This design was run with a modified .lib file in place of the original IHP SG13G2 PDK's. Gate delays, capacitances and power were changed (see the excerpt below), so these are not the results of the original IHP SG13G2. The PDK's .lef, .gds and wire RC files are unchanged.

==> config.mk <==
export PLATFORM = ihp-sg13g2
export DESIGN_NAME = uart_reg_writer
export DESIGN_NICKNAME = d
export VERILOG_FILES = /design/src/rtl/uart_reg_writer.sv
export SDC_FILE = /design/constraint.sdc
export NUM_CORES = 1
export LEC_CHECK = 0
export ABC_CLOCK_PERIOD_IN_PS = 1700
export BUFFER_PORTS_ARGS = -buffer_cell sg13g2_buf_2
export CORE_MARGIN = 18
export CORE_UTILIZATION = 25
export CTS_BUF_LIST = sg13g2_buf_2 sg13g2_buf_4 sg13g2_buf_8
export CTS_CLUSTER_DIAMETER = 100
export DETAILED_ROUTE_END_ITERATION = 7
export LIB_FILES = /design/modified/sg13g2_stdcell_typ_1p20V_25C.lib
export PLACE_DENSITY = 0.52
export SLEW_MARGIN = 20
export SYNTH_ARGS = -nofsm -noshare
export SYNTH_HDL_FRONTEND = slang
export SYNTH_SLANG_ARGS = --single-unit
export TNS_END_PERCENT = 100
==> constraint.sdc <==
create_clock -name clk -period 1.7 [get_ports clk]
set_input_delay 0.34 -clock clk [delete_from_list [all_inputs] [get_ports clk]]
set_output_delay 0.34 -clock clk [all_outputs]
set_load 0.02 [all_outputs]
==> src/rtl/uart_reg_writer.sv <==
// UART byte receiver with a two-byte data/address decoder feeding a
// first-word fall-through write queue for the APU register file.
module uart_reg_writer #(
  parameter int CLK_HZ     = 12_000_000,
  parameter int BAUD       = 9600,
  parameter int ADDR_WIDTH = 6,
  parameter int FIFO_DEPTH = 4
) (
  input  logic                          clk,
  input  logic                          rst_n,
  input  logic                          rx,
  output logic                          wr_valid,
  input  logic                          wr_ready,
  output logic [ADDR_WIDTH-1:0]         wr_addr,
  output logic [7:0]                    wr_data,
  output logic [$clog2(FIFO_DEPTH):0]   fifo_level,
  output logic                          frame_err,
  output logic                          seq_err,
  output logic                          overflow
);

  localparam int DIV = CLK_HZ / BAUD;
  localparam int CW  = $clog2(DIV + 1);
  localparam int PW  = $clog2(FIFO_DEPTH);

  typedef enum logic [2:0] {IDLE, START, DATA, STOP, WAIT_HIGH} rx_state_t;

  logic            rx_s1, rx_s2;
  rx_state_t       state, state_n;
  logic [CW-1:0]   cnt, cnt_n;
  logic [2:0]      bit_idx, bit_idx_n;
  logic [7:0]      shreg, shreg_n;
  logic            rx_stb, rx_stb_n, frame_err_n;
  logic            tick;

  always_ff @(posedge clk or negedge rst_n) begin
    if (!rst_n) begin
      rx_s1 <= 1'b1;
      rx_s2 <= 1'b1;
    end else begin
      rx_s1 <= rx;
      rx_s2 <= rx_s1;
    end
  end

  always_ff @(posedge clk or negedge rst_n) begin
    if (!rst_n) begin
      state     <= IDLE;
      cnt       <= '0;
      bit_idx   <= '0;
      shreg     <= '0;
      rx_stb    <= 1'b0;
      frame_err <= 1'b0;
    end else begin
      state     <= state_n;
      cnt       <= cnt_n;
      bit_idx   <= bit_idx_n;
      shreg     <= shreg_n;
      rx_stb    <= rx_stb_n;
      frame_err <= frame_err_n;
    end
  end

  // cnt counts down to the next sample point; a sample is taken when it reaches 1
  assign tick = (cnt == CW'(1));

  always_comb begin
    state_n     = state;
    cnt_n       = cnt;
    bit_idx_n   = bit_idx;
    shreg_n     = shreg;
    rx_stb_n    = 1'b0;
    frame_err_n = 1'b0;
    case (state)
      IDLE: begin
        if (!rx_s2) begin
          state_n = START;
          cnt_n   = CW'(DIV / 2);
        end
      end
      START: begin
        if (tick) begin
          if (rx_s2) begin
            state_n = IDLE;
          end else begin
            state_n   = DATA;
            cnt_n     = CW'(DIV);
            bit_idx_n = '0;
          end
        end else begin
          cnt_n = cnt - CW'(1);
        end
      end
      DATA: begin
        if (tick) begin
          shreg_n = {rx_s2, shreg[7:1]};
          cnt_n   = CW'(DIV);
          if (bit_idx == 3'd7) state_n = STOP;
          else                 bit_idx_n = bit_idx + 3'd1;
        end else begin
          cnt_n = cnt - CW'(1);
        end
      end
      STOP: begin
        if (tick) begin
          if (rx_s2) begin
            rx_stb_n = 1'b1;
            state_n  = IDLE;
          end else begin
            frame_err_n = 1'b1;
            state_n     = WAIT_HIGH;
          end
        end else begin
          cnt_n = cnt - CW'(1);
        end
      end
      WAIT_HIGH: begin
        if (rx_s2) state_n = IDLE;
      end
      default: state_n = IDLE;
    endcase
  end

  logic                  pend;
  logic [6:0]            pend_data;
  logic                  push_q;
  logic [ADDR_WIDTH-1:0] push_addr;
  logic [7:0]            push_data;
  logic [5:0]            addr_field;
  logic                  addr_oor;

  assign addr_field = shreg[6:1];
  assign addr_oor   = ((addr_field >> ADDR_WIDTH) != '0);

  always_ff @(posedge clk or negedge rst_n) begin
    if (!rst_n) begin
      pend      <= 1'b0;
      pend_data <= '0;
      push_q    <= 1'b0;
      push_addr <= '0;
      push_data <= '0;
      seq_err   <= 1'b0;
    end else begin
      push_q  <= 1'b0;
      seq_err <= 1'b0;
      if (rx_stb) begin
        if (!shreg[7]) begin
          pend      <= 1'b1;
          pend_data <= shreg[6:0];
        end else begin
          pend <= 1'b0;
          if (pend && !addr_oor) begin
            push_q    <= 1'b1;
            push_addr <= addr_field[ADDR_WIDTH-1:0];
            push_data <= {shreg[0], pend_data};
          end else begin
            seq_err <= 1'b1;
          end
        end
      end
    end
  end

  logic [PW:0]            wr_ptr, rd_ptr;
  logic [ADDR_WIDTH+7:0]  mem [FIFO_DEPTH];
  logic [ADDR_WIDTH+7:0]  head;
  logic                   empty, full, pop, accept;

  assign empty    = (wr_ptr == rd_ptr);
  assign full     = (wr_ptr[PW] != rd_ptr[PW]) && (wr_ptr[PW-1:0] == rd_ptr[PW-1:0]);
  assign wr_valid = ~empty;
  assign pop      = wr_valid & wr_ready;
  // a pop in the same cycle frees the slot, so a push into a full queue still lands
  assign accept   = push_q & (~full | pop);
  assign overflow = push_q & full & ~pop;

  always_ff @(posedge clk) begin
    if (accept) mem[wr_ptr[PW-1:0]] <= {push_addr, push_data};
  end

  always_ff @(posedge clk or negedge rst_n) begin
    if (!rst_n) begin
      wr_ptr <= '0;
      rd_ptr <= '0;
    end else begin
      if (accept) wr_ptr <= wr_ptr + (PW+1)'(1);
      if (pop)    rd_ptr <= rd_ptr + (PW+1)'(1);
    end
  end

  assign head       = mem[rd_ptr[PW-1:0]];
  assign wr_addr    = wr_valid ? head[ADDR_WIDTH+7:8] : '0;
  assign wr_data    = wr_valid ? head[7:0] : '0;
  assign fifo_level = wr_ptr - rd_ptr;

endmodule

==> ihp-sg13g2_excerpts/config.mk <==
# Excerpt of ihp-sg13g2/config.mk
# A value set with ?= is a default, which the design's own settings replace.
export DONT_USE_CELLS += \
sg13g2_lgcp_1 \
sg13g2_sighold \
sg13g2_slgcp_1 \
sg13g2_dfrbp_2
export MIN_ROUTING_LAYER    ?= Metal2
export MAX_ROUTING_LAYER    ?= Metal5
==> ihp-sg13g2_excerpts/tech.lef <==
# Excerpt of ihp-sg13g2/lef/sg13g2_tech.lef
LAYER Metal1
  TYPE ROUTING ;
  DIRECTION HORIZONTAL ;
  PITCH 0.42 ;
  WIDTH 0.16 ;
END Metal1
LAYER Metal2
  TYPE ROUTING ;
  DIRECTION VERTICAL ;
  PITCH 0.48 ;
  WIDTH 0.20 ;
END Metal2
LAYER Metal3
  TYPE ROUTING ;
  DIRECTION HORIZONTAL ;
  PITCH 0.42 ;
  WIDTH 0.20 ;
END Metal3
LAYER Metal4
  TYPE ROUTING ;
  DIRECTION VERTICAL ;
  PITCH 0.48 ;
  WIDTH 0.20 ;
END Metal4
LAYER Metal5
  TYPE ROUTING ;
  DIRECTION HORIZONTAL ;
  PITCH 0.42 ;
  WIDTH 0.20 ;
END Metal5
# Excerpt of ihp-sg13g2/lef/sg13g2_stdcell.lef
SITE CoreSite
  CLASS CORE ;
  SIZE 0.48 BY 3.78 ;
END CoreSite
==> ihp-sg13g2_excerpts/setRC.tcl <==
# Excerpt of ihp-sg13g2/setRC.tcl
# kohm/um and pF/um, for estimates until the routed wires are extracted.
set_layer_rc -layer Metal2 -resistance 2.53519E-03 -capacitance 1.69121E-04
set_layer_rc -layer Metal3 -resistance 1.54329E-03 -capacitance 1.82832E-04
set_layer_rc -layer Metal4 -resistance 6.31424E-04 -capacitance 1.66454E-04
set_layer_rc -layer Metal5 -resistance 6.84051E-04 -capacitance 8.57431E-05
set_wire_rc -signal -resistance 2.07259E-03 -capacitance 1.73072E-04
set_wire_rc -clock -resistance 2.48603E-03 -capacitance 1.44812E-04
==> ihp-sg13g2_excerpts/modified/cells.lib <==
/* Modified .lib (not the original IHP SG13G2 values) */
/* An excerpt, not the whole library; the values are the modified ones that the flow read. It holds,
   for a selection of cell families, the type with the most total area after synthesis of the first
   run. It also covers part of the worst setup path after synthesis of the first run. Some of that
   path's arcs have their delay table, with only the index points near the path's slews and loads.
   Where several tables fit an arc's edges, the slowest sets its delay; tables that set no delay on
   this path are left out. The other tables are samples, cut to their first index points. Other
   cells, attributes and tables are omitted. */
/* /design/modified/sg13g2_stdcell_typ_1p20V_25C.lib (modified) */
library (sg13g2_stdcell_typ_1p20V_25C) {
  delay_model : table_lookup;
  capacitive_load_unit (1,pf);
  leakage_power_unit : "1pW";
  time_unit : "1ns";
  voltage_unit : "1V";
  input_threshold_pct_fall : 50;
  input_threshold_pct_rise : 50;
  nom_voltage : 1.2;
  output_threshold_pct_fall : 50;
  output_threshold_pct_rise : 50;
  slew_lower_threshold_pct_fall : 20;
  slew_lower_threshold_pct_rise : 20;
  slew_upper_threshold_pct_fall : 80;
  slew_upper_threshold_pct_rise : 80;
  power_lut_template (POWER_7x7ds1) {
    variable_1 : input_transition_time;
    variable_2 : total_output_net_capacitance;
  }
  lu_table_template (TIMING_DELAY_7x7ds1) {
    variable_1 : input_net_transition;
    variable_2 : total_output_net_capacitance;
  }
  power_lut_template (passive_POWER_7x1ds1) {
    variable_1 : input_transition_time;
  }
  cell (sg13g2_a21oi_1) {
    area : 9.072;
    cell_leakage_power : 195.756;
    pin (Y) {
      direction : "output";
      function : "!((A1*A2)+B1)";
      timing () {
        related_pin : "A1";
        timing_sense : negative_unate;
        timing_type : combinational;
        cell_rise (TIMING_DELAY_7x7ds1) {
          index_1 ("0.0186, 0.0966, 0.174");
          index_2 ("0.001, 0.0234, 0.039");
          values ( \
            "0.0309607, 0.117944, 0.177366", \
            "0.0479475, 0.139367, 0.199069", \
            "0.0572462, 0.157378, 0.21784" \
          );
        }
      }
    }
    pin (A1) {
      direction : "input";
      capacitance : 0.00247141;
    }
    pin (A2) {
      direction : "input";
      capacitance : 0.00250058;
    }
    pin (B1) {
      direction : "input";
      capacitance : 0.0023602;
    }
  }
  cell (sg13g2_and2_1) {
    area : 9.072;
    cell_leakage_power : 220.176;
    pin (X) {
      direction : "output";
      function : "(A*B)";
      timing () {
        related_pin : "A";
        timing_sense : positive_unate;
        timing_type : combinational;
        cell_rise (TIMING_DELAY_7x7ds1) {
          index_1 ("0.0186, 0.0966, 0.174");
          index_2 ("0.001, 0.0234");
          values ( \
            "0.0377896, 0.0769967", \
            "0.0561377, 0.0958996", \
            "0.0681783, 0.108411" \
          );
        }
      }
      internal_power () {
        related_pin : "B";
        rise_power (POWER_7x7ds1) {
          index_1 ("0.0186, 0.0966, 0.174");
          index_2 ("0.001, 0.0234");
          values ( \
            "0.00770789, 0.00810488", \
            "0.00746471, 0.00782009", \
            "0.00742041, 0.00771665" \
          );
        }
      }
    }
    pin (A) {
      direction : "input";
      capacitance : 0.00226288;
    }
    pin (B) {
      direction : "input";
      capacitance : 0.00225715;
    }
  }
  cell (sg13g2_buf_1) {
    area : 7.2576;
    cell_leakage_power : 166.579;
    pin (X) {
      direction : "output";
      function : "A";
      timing () {
        related_pin : "A";
        timing_sense : positive_unate;
        timing_type : combinational;
        cell_rise (TIMING_DELAY_7x7ds1) {
          index_1 ("0.0186, 0.0966");
          index_2 ("0.001, 0.0234, 0.039, 0.0648, 0.108");
          values ( \
            "0.0407547, 0.0945583, 0.130291, 0.189272, 0.287795", \
            "0.0680389, 0.122367, 0.158157, 0.217046, 0.31572" \
          );
        }
      }
    }
    pin (A) {
      direction : "input";
      capacitance : 0.00219549;
    }
  }
  cell (sg13g2_buf_2) {
    area : 9.072;
    pin (X) {
      direction : "output";
      function : "A";
      timing () {
        related_pin : "A";
        timing_sense : positive_unate;
        timing_type : combinational;
        cell_rise (TIMING_DELAY_7x7ds1) {
          index_1 ("0.0186, 0.0966");
          index_2 ("0.001, 0.0468, 0.078");
          values ( \
            "0.045976, 0.103486, 0.139373", \
            "0.0766769, 0.135073, 0.170921" \
          );
        }
      }
    }
    pin (A) {
      direction : "input";
      capacitance : 0.00254068;
    }
  }
  cell (sg13g2_dfrbpq_1) {
    area : 48.9888;
    cell_leakage_power : 985.296;
    pin (Q) {
      direction : "output";
      function : "IQ";
      timing () {
        related_pin : "CLK";
        timing_sense : non_unate;
        timing_type : rising_edge;
        cell_rise (TIMING_DELAY_7x7ds1) {
          index_1 ("0.0186, 0.0966, 0.174");
          index_2 ("0.001, 0.0234");
          values ( \
            "0.101603, 0.144011", \
            "0.126024, 0.168806", \
            "0.142709, 0.185413" \
          );
        }
      }
    }
    pin (CLK) {
      direction : "input";
      capacitance : 0.00299125;
      internal_power () {
        rise_power (passive_POWER_7x1ds1) {
          index_1 ("0.0186, 0.0966, 0.174");
          values ( \
            "0.0058548, 0.00565007, 0.00566406" \
          );
        }
      }
    }
    pin (D) {
      direction : "input";
      capacitance : 0.00153319;
    }
    pin (RESET_B) {
      direction : "input";
      capacitance : 0.00549359;
    }
    ff (IQ,IQN) {
      clear : "RESET_B'";
      clocked_on : "CLK";
      next_state : "D";
    }
  }
  cell (sg13g2_inv_1) {
    area : 5.4432;
    cell_leakage_power : 107.735;
    pin (Y) {
      direction : "output";
      function : "!(A)";
      timing () {
        related_pin : "A";
        timing_sense : negative_unate;
        timing_type : combinational;
        cell_rise (TIMING_DELAY_7x7ds1) {
          index_1 ("0.0186, 0.0966");
          index_2 ("0.001, 0.0234");
          values ( \
            "0.0160405, 0.0662196", \
            "0.0310701, 0.0993556" \
          );
        }
      }
    }
    pin (A) {
      direction : "input";
      capacitance : 0.00237998;
    }
  }
  cell (sg13g2_mux2_1) {
    area : 18.144;
    cell_leakage_power : 517.312;
    pin (X) {
      direction : "output";
      function : "(!S*A0)+(S*A1)";
      timing () {
        related_pin : "A0";
        timing_sense : positive_unate;
        timing_type : combinational;
        cell_rise (TIMING_DELAY_7x7ds1) {
          index_1 ("0.0186, 0.0966");
          index_2 ("0.001, 0.0234");
          values ( \
            "0.0528785, 0.100146", \
            "0.0766482, 0.124138" \
          );
        }
      }
      internal_power () {
        related_pin : "S";
        rise_power (POWER_7x7ds1) {
          index_1 ("0.0186, 0.0966, 0.174");
          index_2 ("0.001, 0.0234");
          values ( \
            "0.00653527, 0.00680931", \
            "0.00646951, 0.00672965", \
            "0.00644705, 0.00665621" \
          );
        }
      }
    }
    pin (A0) {
      direction : "input";
      capacitance : 0.00300299;
    }
    pin (A1) {
      direction : "input";
      capacitance : 0.00311538;
    }
    pin (S) {
      direction : "input";
      capacitance : 0.00545433;
    }
  }
  cell (sg13g2_nand2_1) {
    area : 7.2576;
    cell_leakage_power : 169.803;
    pin (Y) {
      direction : "output";
      function : "!(A*B)";
      timing () {
        related_pin : "B";
        timing_sense : negative_unate;
        timing_type : combinational;
        cell_rise (TIMING_DELAY_7x7ds1) {
          index_1 ("0.0186, 0.0966, 0.174");
          index_2 ("0.001, 0.0234, 0.039");
          values ( \
            "0.0264791, 0.090237, 0.133536", \
            "0.0522366, 0.133473, 0.178013", \
            "0.0659379, 0.1681, 0.217453" \
          );
        }
      }
    }
    pin (A) {
      direction : "input";
      capacitance : 0.00259734;
    }
    pin (B) {
      direction : "input";
      capacitance : 0.00268031;
    }
  }
  cell (sg13g2_nor2_1) {
    area : 7.2576;
    cell_leakage_power : 165.847;
    pin (Y) {
      direction : "output";
      function : "!(A+B)";
      timing () {
        related_pin : "A";
        timing_sense : negative_unate;
        timing_type : combinational;
        cell_fall (TIMING_DELAY_7x7ds1) {
          index_1 ("0.0186, 0.0966, 0.174");
          index_2 ("0.001, 0.0234, 0.039");
          values ( \
            "0.020872, 0.0636274, 0.0923433", \
            "0.0426925, 0.102295, 0.133152", \
            "0.0552057, 0.131675, 0.167702" \
          );
        }
      }
    }
    pin (A) {
      direction : "input";
      capacitance : 0.00288865;
    }
    pin (B) {
      direction : "input";
      capacitance : 0.00277311;
    }
  }
  cell (sg13g2_o21ai_1) {
    area : 9.072;
    cell_leakage_power : 169.698;
    pin (Y) {
      direction : "output";
      function : "!((A1+A2)*B1)";
      timing () {
        related_pin : "A1";
        timing_sense : negative_unate;
        timing_type : combinational;
        cell_rise (TIMING_DELAY_7x7ds1) {
          index_1 ("0.0186, 0.0966");
          index_2 ("0.001, 0.0234");
          values ( \
            "0.0360944, 0.120759", \
            "0.0514881, 0.138257" \
          );
        }
      }
    }
    pin (A1) {
      direction : "input";
      capacitance : 0.00249495;
    }
    pin (A2) {
      direction : "input";
      capacitance : 0.00247204;
    }
    pin (B1) {
      direction : "input";
      capacitance : 0.00237513;
    }
  }
  cell (sg13g2_or2_1) {
    area : 9.072;
    cell_leakage_power : 263.11;
    pin (X) {
      direction : "output";
      function : "(A+B)";
      timing () {
        related_pin : "A";
        timing_sense : positive_unate;
        timing_type : combinational;
        cell_rise (TIMING_DELAY_7x7ds1) {
          index_1 ("0.0186, 0.0966");
          index_2 ("0.001, 0.0234, 0.039");
          values ( \
            "0.0366384, 0.0795216, 0.107753", \
            "0.0607948, 0.104018, 0.132284" \
          );
        }
      }
    }
    pin (A) {
      direction : "input";
      capacitance : 0.00207375;
    }
    pin (B) {
      direction : "input";
      capacitance : 0.00192958;
    }
  }
  cell (sg13g2_tiehi) {
    area : 7.2576;
    cell_leakage_power : 160.262;
    pin (L_HI) {
      direction : "output";
      function : "1";
    }
  }
  cell (sg13g2_xnor2_1) {
    area : 14.5152;
    cell_leakage_power : 292.15;
    pin (Y) {
      direction : "output";
      function : "!(A^B)";
    }
    pin (A) {
      direction : "input";
      capacitance : 0.00432878;
    }
    pin (B) {
      direction : "input";
      capacitance : 0.003918;
    }
  }
  cell (sg13g2_xor2_1) {
    area : 14.5152;
    pin (X) {
      direction : "output";
      function : "(A^B)";
      timing () {
        related_pin : "A";
        timing_sense : positive_unate;
        timing_type : combinational;
        when : "!B";
        cell_rise (TIMING_DELAY_7x7ds1) {
          index_1 ("0.0186, 0.0966");
          index_2 ("0.001, 0.0234");
          values ( \
            "0.0510031, 0.146004", \
            "0.0771784, 0.171699" \
          );
        }
      }
    }
    pin (A) {
      direction : "input";
      capacitance : 0.00442386;
    }
    pin (B) {
      direction : "input";
      capacitance : 0.00395442;
    }
  }
}
The following results are with the modified .lib, not the original.
After elaboration in Yosys (flattened, before gate mapping)
Memories as Yosys holds them, arrays and structs flattened.
Cells that the tools add are included.
W data, S select, Z words.
{"block": "classes", "addsub": 5, "muxes": 37, "bitwise": 9, "n_eq_ne": 19, "n_reduce_logical": 10}
{"cell": "$mux W11", "count": 5}
{"cell": "$pmux W11 S4", "count": 1}
{"cell": "$mux W3", "count": 11}
{"cell": "$ne A2 B2 Y1 const B", "count": 9}
{"cell": "$mux W1", "count": 15}
{"cell": "$pmux W3 S5", "count": 1}
{"cell": "$eq A11 B1 Y1 const B", "count": 1}
{"cell": "$sub A11 B1 Y11 const B", "count": 1}
{"cell": "$add A3 B1 Y3 const B", "count": 3}
{"cell": "$mux W8", "count": 1}
{"cell": "$eq A3 B2 Y1 const B", "count": 2}
{"cell": "$eq A3 B3 Y1 const B", "count": 2}
{"cell": "$mux W6", "count": 1}
{"cell": "$pmux W3 S2", "count": 1}
{"cell": "$reduce_and A6 Y1", "count": 1}
{"cell": "$reduce_and A5 Y1", "count": 1}
{"cell": "$and A1 B1 Y1", "count": 4}
{"cell": "$not A1 Y1", "count": 4}
{"cell": "$reduce_and A2 Y1", "count": 2}
{"cell": "$reduce_and A4 Y1", "count": 1}
{"cell": "$reduce_bool A4 Y1", "count": 1}
{"cell": "$eq A3 B1 Y1 const B", "count": 1}
{"cell": "$eq A3 B3 Y1", "count": 1}
{"cell": "$logic_not A3 Y1", "count": 1}
{"cell": "other kinds (9)", "count": 9}
{"block": "word_totals", "out_inout_bits": 21, "reg_bits": 59, "mem_count": 1, "elab_cells": 97, "mem_bits_rw": 56}
{"memory": "mem", "words": 4, "width": 14, "rd": 1, "rd_ports_with_merged_regs": 0, "write_ports": 1, "line": "165", "source": "logic [ADDR_WIDTH+7:0] mem [FIFO_DEPTH];"}

Depth between registers and ports, before layout
Gate-level depths: netlist of the first run.
{"block": "depth", "word_depth": 7, "depth_mapped": 7, "mapped_depth_nobuf": 5}

Worst setup path after synthesis of the first run
Ideal clock, no wire load.
{"block": "synth_path", "kind": "reg-to-output", "start": "register wr_ptr[0]", "end": "output wr_addr[3]", "setup_slack_ns": 0.591, "arrival_ns": 0.769, "stages_incl_launch_ff": 8, "n_path_buf": 3, "t_required_ns": 1.360, "path_cell_list": "dfrbpq_1 -> buf_1 -> xor2_1 -> nor2_1 -> nand2_1 -> buf_2 -> buf_1 -> and2_1"}
{"block": "synth_between", "elab_chain_len": 2}
{"element": "from (decl)", "line": "164", "source": "logic [PW:0] wr_ptr, rd_ptr;"}
{"element": "from (signal assigned)", "line": "186", "source": "if (accept) wr_ptr <= wr_ptr + (PW+1)'(1);"}
{"element": "$eq A3 B3 Y1", "line": "169", "source": "assign empty = (wr_ptr == rd_ptr);"}
{"element": "$mux W6", "line": "192", "source": "assign wr_addr = wr_valid ? head[ADDR_WIDTH+7:8] : '0;"}
{"element": "to (decl)", "line": "14", "source": "output logic [ADDR_WIDTH-1:0] wr_addr,"}
No other way between the ends.

Worst setup path in the final report of the first run
{"block": "layout_path", "start": "register rd_ptr[0]", "end": "output wr_data[5]"}
{"block": "layout_between", "elab_chain_len": 2}
{"element": "from (decl)", "line": "164"}
{"element": "from (signal assigned)", "line": "187", "source": "if (pop) rd_ptr <= rd_ptr + (PW+1)'(1);"}
{"element": "$mem_v2 Z4 W14 or $eq A3 B3 Y1 (tied branches)"}
{"element": "$mux W8 *", "line": "193", "source": "assign wr_data = wr_valid ? head[7:0] : '0;"}
{"element": "to (decl)", "line": "15", "source": "output logic [7:0] wr_data,"}
Every way passes the cells marked *; elsewhere a longest branch is shown, timed or not.

Cells and area after synthesis of the first run, for the excerpt's cell types
{"cell": "dfrbpq_1", "count": 115, "area_um2": 5633.7}
{"cell": "mux2_1", "count": 85, "area_um2": 1542.2}
{"cell": "and2_1", "count": 20, "area_um2": 181.4}
{"cell": "o21ai_1", "count": 19, "area_um2": 172.4}
{"cell": "xnor2_1", "count": 9, "area_um2": 130.6}
{"cell": "nor2_1", "count": 15, "area_um2": 108.9}
{"cell": "buf_1", "count": 14, "area_um2": 101.6}
{"cell": "nand2_1", "count": 14, "area_um2": 101.6}
{"cell": "a21oi_1", "count": 11, "area_um2": 99.8}
{"cell": "buf_2", "count": 9, "area_um2": 81.6}
{"cell": "inv_1", "count": 15, "area_um2": 81.6}
{"cell": "xor2_1", "count": 2, "area_um2": 29.0}
{"cell": "or2_1", "count": 2, "area_um2": 18.1}
{"cell": "tiehi", "count": 1, "area_um2": 7.3}
{"cell": "types not in the excerpt (19)", "count": 80, "area_um2": 1288.0}
{"cell": "all cells", "count": 411, "area_um2": 9578.0}

Slew, load and delay along the worst setup path after synthesis of the first run
Ideal clock, no wire load.
{"block": "synth_launch", "kind": "reg-to-output", "launch_clk_at_ns": 0.0000}
{"cell": "dfrbpq_1", "pins": "CLK -> Q", "edges": "rise -> rise", "input_slew_ns": 0.0000, "load_pF": 0.0022, "arc_delay_ns": 0.0981}
{"cell": "buf_1", "pins": "A -> X", "edges": "rise -> rise", "input_slew_ns": 0.0142, "load_pF": 0.0210, "arc_delay_ns": 0.0871}
{"cell": "xor2_1", "pins": "A -> X", "edges": "rise -> rise", "input_slew_ns": 0.0770, "load_pF": 0.0229, "arc_delay_ns": 0.1630}
{"cell": "nor2_1", "pins": "A -> Y", "edges": "rise -> fall", "input_slew_ns": 0.1527, "load_pF": 0.0048, "arc_delay_ns": 0.0641}
{"cell": "nand2_1", "pins": "B -> Y", "edges": "fall -> rise", "input_slew_ns": 0.0420, "load_pF": 0.0026, "arc_delay_ns": 0.0391}
{"cell": "buf_2", "pins": "A -> X", "edges": "rise -> rise", "input_slew_ns": 0.0327, "load_pF": 0.0219, "arc_delay_ns": 0.0779}
{"cell": "buf_1", "pins": "A -> X", "edges": "rise -> rise", "input_slew_ns": 0.0460, "load_pF": 0.0404, "arc_delay_ns": 0.1432}
{"cell": "and2_1", "pins": "A -> X", "edges": "rise -> rise", "input_slew_ns": 0.1412, "load_pF": 0.0200, "arc_delay_ns": 0.0970}
{"block": "synth_path_end", "arrival_ns": 0.7695, "t_required_ns": 1.3600, "setup_slack_ns": 0.5905}

The following results are with the modified .lib, not the original.
==> results of run 1 <==
-- where the power goes --
group | switching [mW] | internal [mW] | total [mW]
clock | 0.982 | 1.81 | 2.80
combinational | 0.449 | 0.418 | 0.868
sequential | 0.0828 | 2.05 | 2.13
-- registers in the layout, summed over array words and instances (netlist names) --
name	count
bit_idx	3
shreg	8
rd_ptr	3
state	3
pend	1
rx_s2	1
pend_data	7
rx_stb	1
push_q	1
wr_ptr	3
push_addr	6
push_data	8
frame_err	1
cnt	11
seq_err	1
rx_s1	1
mem	56
-- area by class of cell --
type	count	area (um2)	area share
Inverter	15	81.6	0.00712
Tie cell	56	406	0.0354
Timing Repair Buffer	56	452	0.0394
Sequential cell	115	5630	0.491
Multi-Input combinational cell	250	3550	0.310
Clock buffer	62	1340	0.117
-- synth_stat cells, drive strengths merged --
library cell / instances
dfrbpq: 115
mux2: 85
buf: 30
and2: 20
o21ai: 19
inv: 15
nand2: 15
nor2: 15
mux4: 14
a21oi: 12
nand3: 9
nor2b: 9
xnor2: 9
nand2b: 8
nor3: 7
a22oi: 6
a21o: 5
nor4: 5
nand4: 4
and4: 2
or2: 2
xor2: 2
and3: 1
nand3b: 1
tiehi: 1
-- worst min path at each step --
stage                     start    end  slack [ns]
after floorplan           rx_s1  rx_s2        0.12
after global placement    rx_s1  rx_s2        0.12
after global routing      rx_s1  rx_s2        0.13
final                     rx_s1  rx_s2        0.12
after CTS                 rx_s1  rx_s2        0.13
after detailed placement  rx_s1  rx_s2        0.12
-- layer usage --
layer   global-route usage  wire length [um]  share of wire  vias to the layer above
Metal5                   0                 0              0                        -
Metal4                   0               101         0.0067                        0
Metal3              0.0651              6690           0.45                       32
Metal2              0.0950              8230           0.55                     1468
Metal1                   -                 -              -                     1777
-- kinds of logic after synthesis --
family,share of synthesized area
flip-flops,0.588
multiplexers,0.217
AND/OR/NAND/NOR,0.0941
buffers and inverters,0.0402
AO/OA/AOI/OAI,0.0434
XOR/XNOR,0.0167
other,0.000758
-- metrics by stage --
| step | util | instances | power [mW] |
|---|---|---|---|
| 2_1_floorplan | - | 466 | 2.81 |
| 3_3_place_gp | 0.269 | 492 | 3.00 |
| 3_5_place_dp | 0.269 | 492 | 3.02 |
| 4_1_cts | 0.305 | 554 | 5.86 |
| 5_1_grt | 0.305 | 554 | 6.10 |
| 6_report | 0.305 | 554 | 5.79 |
==> results.txt, run 1 <==
violated checks: max-fanout violations
Pleak: 4570 nW
area delta synth->final: 19.8%
DRC errors left: 0
maximum clock skew at final layout: 0.00519 ns
Area contributors post-synth: dfrbpq_1, mux2_1, mux4_1
achievable frequency: 0.744 GHz
pin count of the biggest net entering global routing: 17
worst skew pair latency: 0.23 ns
Ys Warns: 1
Cell Area, Placed: 10100 um2
worst path bufs/invs: 2
# setup viols final: 0
syn_area_per_cell: 23.3 um2
initial antenna violation count: 0
RSZ-0062 raised after global routing: no
crit path cell chain: buf_1 -> mux4_1 -> and2_1 -> buf_2
CP Capture Type: output port
GRT overflow: 0
Slew Viols, Final: 0
CP arrival: 1.00 ns
Seq/Total Area, Yosys: 0.588
CP max stage delay: 0.29 ns
root buffer cell: buf_8
setup tns final: 0 ns
Max FO, Critical Path: 8
First-pass DRT Iterations: 4
# Post-CTS Setup Buffers: 0
r2r worst-path depth: 6
Vias/cell: 5.92
post-layout min period: 1.34 ns
Std-Cell Rows: 51
WHS: 0.125 ns
drt initial violations: 130
total track usage: 0.0392
share of layout cells above drive strength 1: 0.168
core area: 37700 um2
Fillers: 2450
Place WS: 0.567 ns
die area: 53700 um2
max_cap viols: 0
io pins: 25
top cell type's share of synthesized area: 0.588
most frequent cells in the layout: dfrbpq_1, mux2_1, tiehi
Setup CP Type: reg2out
Initial Util: 0.254
PD cells: 505 nW/um2
status: finished with violations
CTS clk-pin slew, worst paths: 0.02 ns
logic depth of the worst path, buffers included: 4
Worst VDD drop: 13.7 mV
RePlAce Congestion: 0.460
worst relative slew slack: 0.860
Setup WS post-layout: 0.355 ns
most common cell after layout, fill and taps aside: dfrbpq_1
Design Area, Final: 11500 um2
CP Capture Point: wr_data[5]
Tcrit/Tclk final: 0.791
Hold Buf Count CTS: 0
post-synthesis cell area: 9580 um2
Tap Cells: 0
Post-DRT Antenna Nets: 0
r2r setup slk: 0.60 ns
max-fanout violation count: 1
cell taking the most area after synthesis: dfrbpq_1
Worst Hold Depth: 0
Yosys reg bits: 115
clk buf depth: 3
global-route wire length before repair: 24500 um
Worst path slowest cell: buf_1
drt total wl: 15000 um
die width: 232 um
post-detail-place hpwl: 10700 um
CTS tree: built
Cells after Synth: 411
CP startpoint: rd_ptr[0]
worst flop-to-flop path startpoint: rd_ptr[1]
worst flop-to-flop path endpoint: mem[0][6]
library cells used by synthesis: 33
worst path required time: 1.36 ns
TritonCTS Buffers: 49
critical path's top delay family: buffers and inverters
vias in the first global route: 3609
final number of hold-violating endpoints: 0
n_diodes: 0
Layout Nets: 547
Hold Crit Class: reg2reg
CP startpoint kind: flip-flop
drt wl/cell: 27.1 um
PortBufs: 24
Chip Height: 232 um
total number of vias: 3277
H-tree lvl count: 5
Clock Sinks: 115
post-cts resize count: 0
worst slew pin tran: 0.350 ns
(Power assumes the default switching activity.)
==> run 2: changes to the inputs <==
--- a/config.mk
+++ b/config.mk
@@ -5,7 +5,7 @@
 export SDC_FILE = /design/constraint.sdc
 export NUM_CORES = 1
 export LEC_CHECK = 0
-export ABC_CLOCK_PERIOD_IN_PS = 1700
+export ABC_CLOCK_PERIOD_IN_PS = 1400
 export BUFFER_PORTS_ARGS = -buffer_cell sg13g2_buf_2
 export CORE_MARGIN = 18
 export CORE_UTILIZATION = 25
==> constraint.sdc (replaced) <==
create_clock -name clk -period 1.4 [get_ports clk]
set_input_delay 0.28 -clock clk [delete_from_list [all_inputs] [get_ports clk]]
set_output_delay 0.28 -clock clk [all_outputs]
set_load 0.02 [all_outputs]
The following results are with the modified .lib, not the original.
==> run 2 against run 1 <==
Net effect:
- the flow still finishes with violations (max-fanout violations)
- critical path depth increased by 1
- routed wire length shrank 0.29%
- critical endpoint is now wr_addr[2]
- largest power group unchanged
- core utilization rose by 0.18 points
==> results.txt, run 2 (synthesis gave the netlist of run 1 again) <==
Worst VDD drop: 13.6 mV (-0.49%)
worst flop-to-flop path endpoint: mem[3][9]
multi-input logic area: 3570 um2 (+0.41%)
share of layout cells above drive strength 1: 0.182 (+0.0146)
CTS tree: built
Std-Cell Rows: 51 (unchanged)
Metal4 Routed Length: 69 um (-32%)
post-detail-place hpwl: 10500 um (-1.3%)
r2r setup slk: 0.28 ns (-0.32 ns)
Initial Util: 0.254 (unchanged)
r2r worst-path depth: 6 (unchanged)
CTS clk-pin slew, worst paths: 0.02 ns (about the same)
Vias/cell: 5.94 (+0.38%)
Fillers: 2407 (-1.8%)
max_cap viols: 0 (unchanged)
Slew Viols, Final: 0 (unchanged)
achievable frequency: 0.764 GHz
Tcrit/Tclk final: 0.935
worst slew pin tran: 0.411 ns (+0.0603 ns)
Setup CP Type: reg2out
wl on Metal2: 7890 um (-4.2%)
maximum clock skew at final layout: 0.00371 ns (-0.00148 ns)
global-route wire length before repair: 24100 um (-2.0%)
CP max stage delay: 0.22 ns (-0.07 ns)
Sequential Area: 5630 um2 (unchanged)
drt wl/cell: 26.8 um (-1.2%)
worst path bufs/invs: 3 (+1)
worst relative slew slack: 0.836 (-0.0241)
most common cell after layout, fill and taps aside: dfrbpq_1
die width: 232 um (unchanged)
Tap Cells: 0 (unchanged)
RePlAce Congestion: 0.461 (+0.35%)
drt total wl: 15000 um (-0.29%)
core area: 37700 um2 (unchanged)
PortBufs: 24 (unchanged)
DRC errors left: 0 (unchanged)
total number of vias: 3319 (+1.3%)
pin count of the biggest net entering global routing: 17 (unchanged)
total track usage: 0.0385 (-0.000782)
Clock Sinks: 115 (unchanged)
CP dominant cell by count: buf_2
Worst Hold Depth: 0 (unchanged)
worst flop-to-flop path startpoint: rd_ptr[1]
Metal3 wire len: 7020 um (+4.9%)
Max FO, Critical Path: 8 (unchanged)
H-tree lvl count: 5 (unchanged)
Design Area, Final: 11500 um2 (+0.60%)
Cell Area, Placed: 10200 um2 (+0.45%)
TritonCTS Buffers: 49 (unchanged)
final number of hold-violating endpoints: 0 (unchanged)
Pleak: 4570 nW (about the same)
initial antenna violation count: 0 (unchanged)
max-fanout violation count: 1 (unchanged)
critical path's top delay family: buffers and inverters
area delta synth->final: 20.5%
RSZ-0062 raised after global routing: no
WHS Endpoint: rx_s2
PD cells: 611 nW/um2 (+21%)
Post-DRT Antenna Nets: 0 (unchanged)
vias in the first global route: 3670 (+1.7%)
WHS: 0.123 ns (-0.00156 ns)
CP startpoint kind: flip-flop
Hold Crit Class: reg2reg
hold_sp: rx_s1
io pins: 25 (unchanged)
die area: 53700 um2 (unchanged)
post-layout min period: 1.31 ns
# setup viols final: 0 (unchanged)
drt initial violations: 117 (-10%)
Worst path slowest cell: buf_2
Layout Nets: 552 (+0.91%)
CP arrival: 1.03 ns (+0.03 ns)
status: finished with violations
most frequent cells in the layout: dfrbpq_1, mux2_1, tiehi
crit path cell chain: buf_1 -> buf_2 -> mux4_1 -> and2_1 -> buf_2
clk buf depth: 3 (unchanged)
CP Capture Type: output port
worst path required time: 1.12 ns (-0.24 ns)
CP startpoint: rd_ptr[0]
violated checks: max-fanout violations
root buffer cell: buf_8
number of flip-flops in the largest register: 56 (unchanged)
Chip Height: 232 um (unchanged)
First-pass DRT Iterations: 4 (unchanged)
GRT overflow: 0 (unchanged)
n_diodes: 0 (unchanged)
# Post-CTS Setup Buffers: 0 (unchanged)
worst skew pair latency: 0.23 ns (about the same)
Hold Buf Count CTS: 0 (unchanged)
==> run 2: cell types whose count changed in the layout (fill, tap and decap cells not counted), sizes merged <==
cell | previous run | this run
buf | 118 | 123
==> run 2: routing by layer <==
layer,global-route usage,share of wire
Metal3,0.0663,0.47
Metal4,0,0.0046
Metal5,0,0
Metal2,0.0899,0.53
==> run 2: worst max-delay path by stage <==
stage	end	slack, ns	cells past startpoint
after floorplan	wr_addr[3]	0.35	7
after global placement	mem[0][12]	-0.12	6
after detailed placement	mem[0][9]	-0.16	6
after CTS	wr_addr[5]	0.03	7
after global routing	wr_addr[2]	0.01	5
final	wr_addr[2]	0.09	5
==> run 2: final cells by class <==
class	instances	area share
Tie cell	56	0.0352
Clock buffer	62	0.117
Timing Repair Buffer	61	0.0439
Multi-Input combinational cell	250	0.309
Inverter	15	0.00708
Sequential cell	115	0.488
==> run 2: through the flow <==
stage                     setup WS (ns)  std cells  setup TNS (ns)   util  power, mW
after floorplan                   0.351        466               0      -       3.42
after global placement           -0.116        497          -0.916  0.270       3.67
after detailed placement         -0.156        497           -1.24  0.270       3.68
after CTS                        0.0282        559               0  0.306       7.11
after global routing             0.0142        559               0  0.306       7.41
final                            0.0909        559               0  0.306       7.05
==> run 2: power by group <==
group          total (mW)  internal (mW)  switching (mW)
logic                1.10          0.523           0.573
clock network        3.38           2.20            1.18
registers            2.58           2.48          0.0938
==> run 2: what timing repair did <==
action	CTS	global route
setup endpoints to repair	20	15
pin swaps	0	0
resized for setup	3	4
